**src/rtl/reg_serializer.sv**
```systemverilog
// reg_serializer: valid/ready-loaded parallel-to-serial shifter with sof/eof framing and word count
module reg_serializer #(
  parameter int lsize = 8,
  parameter bit MSB_FIRST = 1'b1,
  parameter int GAP = 0
) (
  input  logic clk_i,
  input  logic rst_i,
  input  logic [lsize-1:0] d_i,
  input  logic ld_i,
  output logic rdy_o,
  output logic sd_o,
  output logic sv_o,
  output logic sof_o,
  output logic eof_o,
  output logic busy_o,
  output logic [15:0] wcnt_o
);
  localparam int BW = $clog2(lsize) + 1;
  localparam logic [BW-1:0] LAST = BW'(lsize - 1);
  typedef enum logic [1:0] {S_IDLE, S_SHIFT, S_GAP} state_t;
  state_t state;
  logic [lsize-1:0] sreg;
  logic [BW-1:0] bitcnt, nb;
  logic [3:0] gcnt;
  logic rdy_q, acc;
  assign rdy_o = rdy_q & rst_i;
  assign acc = ld_i & rdy_o;
  assign nb = bitcnt + 1'b1;
  // sreg holds the bits not yet presented, next one always at the head
  always_ff @(posedge clk_i) begin
    if (!rst_i) begin
      state <= S_IDLE;
      sreg <= '0;
      bitcnt <= '0;
      gcnt <= '0;
      wcnt_o <= '0;
      rdy_q <= 1'b1;
      sd_o <= 1'b0;
      sv_o <= 1'b0;
      sof_o <= 1'b0;
      eof_o <= 1'b0;
      busy_o <= 1'b0;
    end else begin
      if (state == S_SHIFT && eof_o) wcnt_o <= wcnt_o + 1'b1;
      if (acc) begin
        state <= S_SHIFT;
        sreg <= MSB_FIRST ? d_i << 1 : d_i >> 1;
        sd_o <= MSB_FIRST ? d_i[lsize-1] : d_i[0];
        bitcnt <= '0;
        sv_o <= 1'b1;
        sof_o <= 1'b1;
        eof_o <= (lsize == 1);
        busy_o <= 1'b1;
        rdy_q <= lsize == 1 && GAP == 0;
      end else if (state == S_SHIFT && !eof_o) begin
        sreg <= MSB_FIRST ? sreg << 1 : sreg >> 1;
        sd_o <= MSB_FIRST ? sreg[lsize-1] : sreg[0];
        bitcnt <= nb;
        sof_o <= 1'b0;
        eof_o <= nb == LAST;
        rdy_q <= nb == LAST && GAP == 0;
      end else if (state == S_SHIFT) begin
        state <= GAP == 0 ? S_IDLE : S_GAP;
        gcnt <= 4'(GAP - 1);
        sd_o <= 1'b0;
        sv_o <= 1'b0;
        sof_o <= 1'b0;
        eof_o <= 1'b0;
        busy_o <= GAP != 0;
        rdy_q <= GAP == 0;
      end else if (state == S_GAP) begin
        gcnt <= gcnt - 1'b1;
        state <= gcnt == 4'd0 ? S_IDLE : S_GAP;
        busy_o <= gcnt != 4'd0;
        rdy_q <= gcnt == 4'd0;
      end
    end
  end
endmodule

```
**config.mk**
```make
export PLATFORM = asap7
export DESIGN_NAME = reg_serializer
export DESIGN_NICKNAME = d
export VERILOG_FILES = /design/src/rtl/reg_serializer.sv
export SDC_FILE = /design/constraint.sdc
export NUM_CORES = 1
export LEC_CHECK = 0
export BUFFER_PORTS_ARGS = -buffer_cell BUFx2_ASAP7_75t_R
export CAP_MARGIN = 10
export CORE_MARGIN = 2
export CORE_UTILIZATION = 52
export CORNER = BC
export DETAILED_ROUTE_END_ITERATION = 6
export PLACE_DENSITY_LB_ADDON = 0.3
export SYNTH_ARGS = -nofsm -noshare
export SYNTH_HDL_FRONTEND = slang
export SYNTH_SLANG_ARGS = --single-unit
```
**constraint.sdc**
```tcl
# times in ps, capacitances in fF
create_clock -name clk_i -period 170 [get_ports clk_i]
set_input_delay 8.5 -clock clk_i [delete_from_list [all_inputs] [get_ports clk_i]]
set_output_delay 8.5 -clock clk_i [all_outputs]
set_load 1 [all_outputs]
```
==> results.sh, run 1 <==
export IMPL_status="complete, no violations"
export IMPL_cts_root_buffer="BUFx2"
export IMPL_ios=33
export IMPL_grt_pass1_vias=2139
export IMPL_syn_area_per_cell_um2=0.125
export IMPL_wl_m4_um=45
export IMPL_avgRoutedWirePerCell_um=1.66
export IMPL_numCtsBuffers=5
export IMPL_path_buf_inv=1
export IMPL_clock_sinks=39
export IMPL_timing_slew_headroom=0.815
export IMPL_grt_pass1_wl_um=993
export IMPL_fin_nets=304
export IMPL_track_usage=0.0553
export IMPL_critical_path_required_ps=201
export IMPL_rows=27
export IMPL_place_gp_congestion=0.555
export IMPL_cts_tree="built"
export IMPL_multi_input_area_um2=15.4
export IMPL_finalNonFillerCells=347
export IMPL_ctsResizeCount=0
export IMPL_postCtsSetupBuffers=0
export IMPL_syn_num_nets=249
export IMPL_fp_dieH_um=11.6
export IMPL_wl_m3_um=301
export IMPL_post_route_cells_drive_above_1_share=0.430
export IMPL_startpoint_type="flop"
export IMPL_crit_arrival_ps=194
export IMPL_drt_total_wl_um=577
export IMPL_vias=2261
export IMPL_core_um2=54.7
export IMPL_timing_rr_start="wcnt_o[0]"
export IMPL_die_area_um2=134
export IMPL_setup_viol=0
export IMPL_clock_latency_ps=39
export IMPL_drc=0
export IMPL_final_hold_viol_count=0
export IMPL_finClkSkew_ps=3.11
export IMPL_yosysSeqAreaShare=0.382
export IMPL_clkTransAtPathRegs_ps=26
export IMPL_cp_max_fo=10
export IMPL_overflow=0
export IMPL_yosysUniqueCellTypes=33
export IMPL_worstMarginPinSlew_ps=59.3
export IMPL_final_cell_mix="BUFx2, INVx1, DFFHQNx1"
export IMPL_synthCells=238
export IMPL_slowest_delay_ps=41
export IMPL_drt_initial_drc_count=123
export IMPL_yosys_warnings=1
export IMPL_worstHoldPathType="in -> reg"
export IMPL_die_w_um=11.6
export IMPL_setup_tns_ps=0
export IMPL_power_total_mw=0.658
export IMPL_critPathKind="reg -> reg"
export IMPL_diodes=0
export IMPL_drt_m2_wl_um=218
export IMPL_slew_viol_final=0
export IMPL_areaGrowthSynthToFinish_pct=19.3
export IMPL_netlist_area_um2=29.8
export IMPL_grt_max_degree=36
export IMPL_htreeDepth=2
export IMPL_fillCellCount=302
export IMPL_dp_cells=327
export IMPL_port_buffers=32
export IMPL_synth_seq_cells=39
export IMPL_cp_endpoint="wcnt_o[15]"
export IMPL_r2r_end="wcnt_o[15]"
export IMPL_cp_end_kind="flop"
export IMPL_crit_start="wcnt_o[0]"
export IMPL_r2r_cells=5
export IMPL_critPathTopFamily="simple AND/OR/NAND/NOR gates"
export IMPL_drv_cap=0
export IMPL_peakVddDrop_mv=4.69
export IMPL_r2r_setup_slack_ps=7
export IMPL_min_period_ps=163
export IMPL_period_share=0.961
export IMPL_firstDrtPassIters=3
export IMPL_hpwl_um=424
export IMPL_fmax_mhz=6120
export IMPL_p_per_area_nw_per_um2=18500
export IMPL_layout_area_seq_um2=11.4
export IMPL_clk_path_buf_depth=2
export IMPL_start_util=0.544
export IMPL_crit_chain="BUFx3, NOR2x1, AND5x2, AND5x1, AO21x1"
export IMPL_final_common_cell="BUFx2"
export IMPL_drt_antenna_violating_nets=0
export IMPL_critical_path_slowest_cell="DFFHQNx1"
export IMPL_drt_vias_per_instance=6.52
export IMPL_cp_depth=5
export IMPL_cts_hold_buffers=13
export IMPL_p_leak_nw=23.3
export IMPL_rsz0062_at_grt="no"
==> routing by layer <==
layer | up-vias | GRT usage | share of wire
M5 | 0 | 0.0124 | 0.021
M6 | 0 | 0 | 0
M1 | 942 | - | -
M7 | - | 0 | 0
M2 | 1195 | 0.110 | 0.38
M3 | 103 | 0.120 | 0.52
M4 | 21 | 0.0242 | 0.078
==> flip-flops by register name, indices dropped and copies added (netlist names) <==
name	flops
wcnt_o	16
sreg	7
bitcnt	4
gcnt	4
state	2
busy_o	1
eof_o	1
rdy_q	1
sd_o	1
sof_o	1
sv_o	1
==> where the power goes <==
part           internal [mW]  switching [mW]  leakage [nW]
logic                 0.0638          0.0565          16.6
clock network         0.0548           0.109         0.304
registers              0.366         0.00787          6.40
total                  0.485           0.173          23.3
==> cell usage after synthesis (all sizes together) <==
master,instances,share of area
AND4,4,0.014
AND3,10,0.029
OAI21,7,0.027
NOR2,7,0.021
NAND3,1,0.0054
OR3,13,0.039
AND2,14,0.041
AOI21,3,0.012
OR5,3,0.012
AOI211,2,0.012
INV,41,0.064
OR4,15,0.051
AND5,5,0.025
OA31,1,0.0073
AO22,1,0.0044
AO32,1,0.0039
BUF,12,0.038
NOR3,1,0.0054
DFFHQN,39,0.38
AO221,2,0.0098
AO21,13,0.038
OR2,6,0.018
NAND2,5,0.015
XOR2,1,0.0054
XNOR2,3,0.016
OA211,18,0.071
OA21,10,0.034
==> final cells by class <==
cell class / count / area share
flip-flops and latches: 39 / 0.321
inverters: 41 / 0.0534
well taps: 54 / 0.0444
repair buffers: 60 / 0.134
clock buffers: 7 / 0.0144
multi-input cells: 146 / 0.433
==> worst min-delay path by stage <==
stage | start | end | slack (ps) | depth (start not counted)
after global routing | d_i[2] | sreg[3] | 5 | 4
after global placement | ld_i | sof_o | 27 | 2
after detailed placement | ld_i | sof_o | 27 | 2
after CTS | d_i[4] | sreg[5] | 6 | 4
after floorplan | ld_i | sof_o | 11 | 1
final | d_i[2] | sreg[3] | 7 | 4
==> through the flow <==
stage	area, um^2	hold WS [ps]	utilization	setup WS, ps
after floorplan	29.8	11.1	-	0.863
after global placement	34.0	27.0	0.622	7.47
after detailed placement	34.0	27.2	0.622	5.38
after CTS	35.5	5.97	0.649	7.51
after global routing	35.5	5.13	0.649	2.82
final	35.5	6.83	0.649	6.63
==> cell families (layout without fill, tap and decap cells) <==
kind of cell              count (synthesis)  in the layout  synth area share
buffers and inverters                    53            108             0.101
xor gates and xnor gates                  4              4            0.0216
and+or+nand+nor                          84             84             0.275
DFF                                      39             39             0.382
AOI/OAI and AO/OA                        58             58             0.220
==> tightest hold or removal path, delay by kind of cell <==
family	cells	cell delay [ps]
buffers and inverters	2	22
AND/OR/NAND/NOR	1	13
AO/OA/AOI/OAI	1	15
No activity file was read; power rests on OpenSTA's default activity.
==> inputs of run 2 (changes only) <==
- CORE_UTILIZATION: 52 -> 55
- CTS_BUF_LIST: not set -> BUFx8_ASAP7_75t_R
- clock period: 170 -> 167 ps (I/O delays scaled with it)
==> results.sh, run 2 (synthesis gave the netlist of run 1 again) <==
export IMPL_status="complete, no violations"
export IMPL_critPathKind="reg -> reg"
export IMPL_m2_usage=0.119
export IMPL_cts_tree="built"
export IMPL_crit_arrival_ps=190
export IMPL_hpwl_um=433
export IMPL_drt_total_wl_um=579
export IMPL_htreeDepth=2
export IMPL_grt_pass1_wl_um=951
export IMPL_setup_tns_ps=0
export IMPL_startpoint_type="flop"
export IMPL_p_leak_nw=24.4
export IMPL_period_share=0.972
export IMPL_firstDrtPassIters=4
export IMPL_worstMarginPinSlew_ps=64.4
export IMPL_areaGrowthSynthToFinish_pct=21.8
export IMPL_final_cell_mix="BUFx2, INVx1, DFFHQNx1"
export IMPL_vias=2278
export IMPL_dp_slack_ps=3.37
export IMPL_clk_path_buf_depth=2
export IMPL_drt_initial_drc_count=71
export IMPL_fin_nets=303
export IMPL_setup_viol=0
export IMPL_die_area_um2=129
export IMPL_numCtsBuffers=5
export IMPL_track_usage=0.0569
export IMPL_avgRoutedWirePerCell_um=1.68
export IMPL_finClkSkew_ps=1.83
export IMPL_worstHoldPathType="in -> reg"
export IMPL_drt_antenna_violating_nets=0
export IMPL_wl_m3_um=287
export IMPL_grt_max_degree=36
export IMPL_postCtsSetupBuffers=0
export IMPL_drv_cap=0
export IMPL_clock_sinks=39
export IMPL_ctsResizeCount=0
export IMPL_timing_slew_headroom=0.799
export IMPL_drc=0
export IMPL_grt_pass1_vias=2117
export IMPL_reg_top3="wcnt_o x16, sreg x7"
export IMPL_cts_root_buffer="BUFx8"
export IMPL_clkTransAtPathRegs_ps=12
export IMPL_final_common_cell="BUFx2"
export IMPL_drt_vias_per_instance=6.60
export IMPL_setup_ws_ps=4.76
export IMPL_post_route_cells_drive_above_1_share=0.427
export IMPL_diodes=0
export IMPL_cp_max_fo=12
export IMPL_regMostFlops="wcnt_o"
export IMPL_rows=26
export IMPL_min_period_ps=162
export IMPL_critical_path_required_ps=194
export IMPL_rsz0062_at_grt="no"
export IMPL_die_w_um=11.4
export IMPL_grt_busiest_layer="M2"
export IMPL_largest_reg_flops=16
export IMPL_p_per_area_nw_per_um2=22600
export IMPL_grt_util_m4=0.0254
export IMPL_fmax_mhz=6160
export IMPL_place_gp_congestion=0.571
export IMPL_fp_dieH_um=11.4
export IMPL_hold_slack_ps=0.464
export IMPL_peakVddDrop_mv=5.01
export IMPL_core_um2=51.2
export IMPL_slew_viol_final=0
export IMPL_cp_end_kind="flop"
export IMPL_grt_use_m3=0.113
export IMPL_port_buffers=32
export IMPL_start_util=0.581
export IMPL_final_hold_viol_count=0
export IMPL_wl_m4_um=53
export IMPL_overflow=0
export IMPL_drt_m2_wl_um=216
export IMPL_ios=33
export IMPL_clock_latency_ps=36
run 2: final cells by class:
cell class / count / area, um^2
clock inverters: 1 / 0.0437
fillers: 276 / 14.9
flip-flops and latches: 39 / 11.4
inverters: 41 / 1.90
clock buffers: 7 / 1.22
multi-input cells: 146 / 15.4
well taps: 52 / 1.52
repair buffers: 59 / 4.81
run 2: path summary, 6_finish.rpt:
check / slack (ps) / cells after the start / to / startpoint
worst max-delay path: 5 / 5 / wcnt_o[12] / wcnt_o[0]
worst min-delay path: 0.5 / 3 / sreg[3] / d_i[2]
worst max register to register: 5 / 5 / wcnt_o[12] / wcnt_o[0]
worst min register to register: 36 / 1 / sv_o / sv_o
run 2: power breakdown:
group	internal (mW)	switching, mW
clock network	0.190	0.121
registers	0.376	0.00780
logic	0.0650	0.0582
run 2: metrics by stage:
step | utilization | instances | area (um^2) | power, mW
global route | 0.708 | 345 | 36.2 | 0.838
detailed placement | 0.672 | 329 | 34.4 | 0.514
global placement | 0.672 | 329 | 34.4 | 0.513
CTS | 0.707 | 344 | 36.2 | 0.819
finish | 0.708 | 345 | 36.2 | 0.819
floorplan | - | 238 | 29.8 | 0.492
run 2: what timing repair did:
| action | in CTS | in global routing |
|---|---|---|
| hold buffers | 7 | 1 |
| endpoints found under the setup margin | 0 | 0 |
| hold endpoints to repair | 8 | 1 |
run 2: critical path, stage by stage (launching register included):
cell	delay, ps
DFFHQNx1	43
OR3x1	23
OR4x1	27
BUFx6f	18
OR5x1	35
OAI21x1	7
run 2: metal layers:
metal	up-vias	share of wire
M1	941	-
M2	1198	0.37
M3	119	0.50
M4	20	0.092
M5	0	0.036
M6	0	0
M7	-	0
==> inputs of run 3 (changes only) <==
- ABC_AREA: not set -> 1
==> results.sh, run 3 <==
export IMPL_worstHoldPathType="in -> reg"
export IMPL_drt_antenna_violating_nets=0
export IMPL_fmax_mhz=6280
export IMPL_grt_max_degree=18
export IMPL_m2_usage=0.127
export IMPL_synth_comb_area_leader="simple AND/OR/NAND/NOR gates"
export IMPL_post_route_cells_drive_above_1_share=0.326
export IMPL_cp_max_fo=5
export IMPL_syn_num_nets=279
export IMPL_final_common_cell="INVx1"
export IMPL_drc=0
export IMPL_syn_area_per_cell_um2=0.118
export IMPL_grt_pass1_vias=2165
export IMPL_clock_latency_ps=36
export IMPL_yosysSeqAreaShare=0.360
export IMPL_yosysMostFrequentCell="INVx1"
export IMPL_crit_start="state[1]"
export IMPL_p_per_area_nw_per_um2=19200
export IMPL_startpoint_type="flop"
export IMPL_power_total_mw=0.763
export IMPL_vias=2322
export IMPL_placed_area_um2=37.7
export IMPL_crit_arrival_ps=193
export IMPL_core_um2=54.7
export IMPL_p_leak_nw=25.2
export IMPL_die_w_um=11.6
export IMPL_synth_xor_area_share=0.0102
export IMPL_hpwl_um=460
export IMPL_p_int_mw=0.570
export IMPL_numCtsBuffers=5
export IMPL_avgRoutedWirePerCell_um=1.42
export IMPL_timing_rr_start="state[1]"
export IMPL_overflow=0
export IMPL_yosys_top_cells_area="DFFHQNx1, NAND2x1, NOR2x1, AOI21x1, OAI21x1"
export IMPL_crit_chain="INVx4, NOR2x2, NAND2x2, NOR2x2, NAND2x2, NOR2x2, AOI21x1, NOR2x2"
export IMPL_synthCells=268
export IMPL_p_seq_frac=0.496
export IMPL_final_cell_mix="INVx1, BUFx2, NAND2x1"
export IMPL_largest_reg_flops=16
export IMPL_synthFlopType="DFFHQNx1"
export IMPL_synth_largest_area_cell="DFFHQNx1"
export IMPL_reg_top3="wcnt_o x16, sreg x7"
export IMPL_slowest_delay_ps=49
export IMPL_setup_viol=0
export IMPL_track_usage=0.0532
export IMPL_fp_dieH_um=11.6
export IMPL_clk_path_buf_depth=2
export IMPL_critical_path_slowest_cell="DFFHQNx2"
export IMPL_combPwrFrac=0.172
export IMPL_switching_share=0.253
export IMPL_diodes=0
export IMPL_worstMarginPinSlew_ps=43.0
export IMPL_clock_sinks=39
export IMPL_synth_top_area_share=0.360
export IMPL_synthArstFlopShare=0
export IMPL_peakVddDrop_mv=6.50
export IMPL_cts_root_buffer="BUFx8"
export IMPL_areaGrowthSynthToFinish_pct=25.5
export IMPL_clkPwrFrac=0.332
export IMPL_port_buffers=32
export IMPL_critical_path_required_ps=200
export IMPL_yosysUniqueCellTypes=25
export IMPL_finalNonFillerCells=398
export IMPL_timing_slew_headroom=0.866
export IMPL_ios=33
export IMPL_final_hold_viol_count=0
export IMPL_drt_vias_per_instance=5.83
export IMPL_path_common_cell="NOR2x2"
export IMPL_rsz0062_at_grt="no"
export IMPL_netlist_area_um2=31.6
export IMPL_period_share=0.954
export IMPL_regMostFlops="wcnt_o"
export IMPL_clkTransAtPathRegs_ps=12
export IMPL_min_period_ps=159
export IMPL_dp_slack_ps=3.92
export IMPL_htreeDepth=2
export IMPL_drt_initial_drc_count=57
export IMPL_multi_input_area_um2=17.4
export IMPL_utilization=0.725
export IMPL_ctsResizeCount=0
export IMPL_synth_compound_area_frac=0.230
export IMPL_cts_tree="built"
export IMPL_postLayoutCellArea_um2=39.7
export IMPL_synthTopCellsByCount="INVx1, DFFHQNx1, NAND2x1"
export IMPL_die_area_um2=134
export IMPL_grt_util_m4=0.0204
export IMPL_cp_end_kind="flop"
export IMPL_drt_total_wl_um=567
export IMPL_start_util=0.577
export IMPL_grt_pass1_wl_um=962
export IMPL_setup_ws_ps=7.64
export IMPL_layout_area_seq_um2=11.4
export IMPL_yosys_warnings=1
export IMPL_finClkSkew_ps=1.76
export IMPL_fin_nets=355
export IMPL_synth_simple_area_share=0.311
export IMPL_synth_seq_cells=39
export IMPL_status="complete, no violations"
export IMPL_synth_adder_area_share=0
export IMPL_dp_cells=377
export IMPL_grt_busiest_layer="M2"
export IMPL_rows=27
export IMPL_min_from="d_i[6]"
export IMPL_switching_power_mw=0.193
export IMPL_grt_use_m3=0.0996
export IMPL_firstDrtPassIters=3
export IMPL_drv_cap=0
export IMPL_fillCellCount=303
export IMPL_slew_viol_final=0
export IMPL_critPathKind="reg -> reg"
export IMPL_place_gp_congestion=0.567
-- run 3: cell count changes after synthesis, moves of 9 or more --
cell and delta:
OAI21x1 +11, NOR2x1 +26, AOI21x1 +17, NAND2x1 +34
OR3x1 -12, OA211x2 -18, AND2x2 -9, OR4x1 -12
-- run 3: power groups by stage --
| stage | combinational (mW) | clock [mW] | sequential (mW) |
|---|---|---|---|
| final | 0.131 | 0.253 | 0.378 |
| after global routing | 0.138 | 0.265 | 0.379 |
| after CTS | 0.132 | 0.256 | 0.379 |
| after detailed placement | 0.125 | 0 | 0.389 |
| after global placement | 0.124 | 0 | 0.389 |
| after floorplan | 0.0882 | 0 | 0.389 |
-- run 3: routing by layer --
layer	vias to the layer above	wire, um
M1	996	-
M2	1217	255
M3	90	257
M4	19	44
M5	0	11
M6	0	0
M7	-	0
-- run 3: layout make-up --
type / instances / share of cell area
Clock buffer: 5 / 0.0221
Tap cell: 54 / 0.0397
Multi-Input combinational cell: 173 / 0.440
Clock inverter: 2 / 0.00221
Inverter: 50 / 0.0588
Timing Repair Buffer: 75 / 0.150
Sequential cell: 39 / 0.287
-- run 3: final timing paths --
path | endpoint | slack, ps | cells past startpoint
max | wcnt_o[14] | 8 | 8
min | sreg[7] | 0.7 | 4
max reg2reg | wcnt_o[14] | 8 | 8
min reg2reg | sd_o | 47 | 2
-- run 3: logic make-up (layout without fill, tap and decap cells) --
kind of cell,after synthesis,count (layout)
buffers and inverters,56,132
AND/OR/NAND/NOR,105,105
flip-flops,39,39
AO/OA/AOI/OAI,66,66
XOR/XNOR,2,2
-- run 3: timing repair --
item,in CTS,in global routing
endpoints found under the setup margin,0,2
hold endpoints to repair,11,0
hold buffers,13,0
setup buffers,0,1
-- run 3: per-stage QoR --
step,hold WS (ps),TNS [ps]
after floorplan,10.6,-84.7
after global placement,25.7,0
after detailed placement,25.8,0
after CTS,0.0601,0
after global routing,0.935,0
final,0.682,0
-- run 3: critical path, delay by kind of cell (launching register included) --
| kind | cells | cell delay (ps) |
|---|---|---|
| flops | 1 | 49 |
| simple gates | 6 | 83 |
| compound gates | 1 | 14 |
| buf+inv | 1 | 9 |
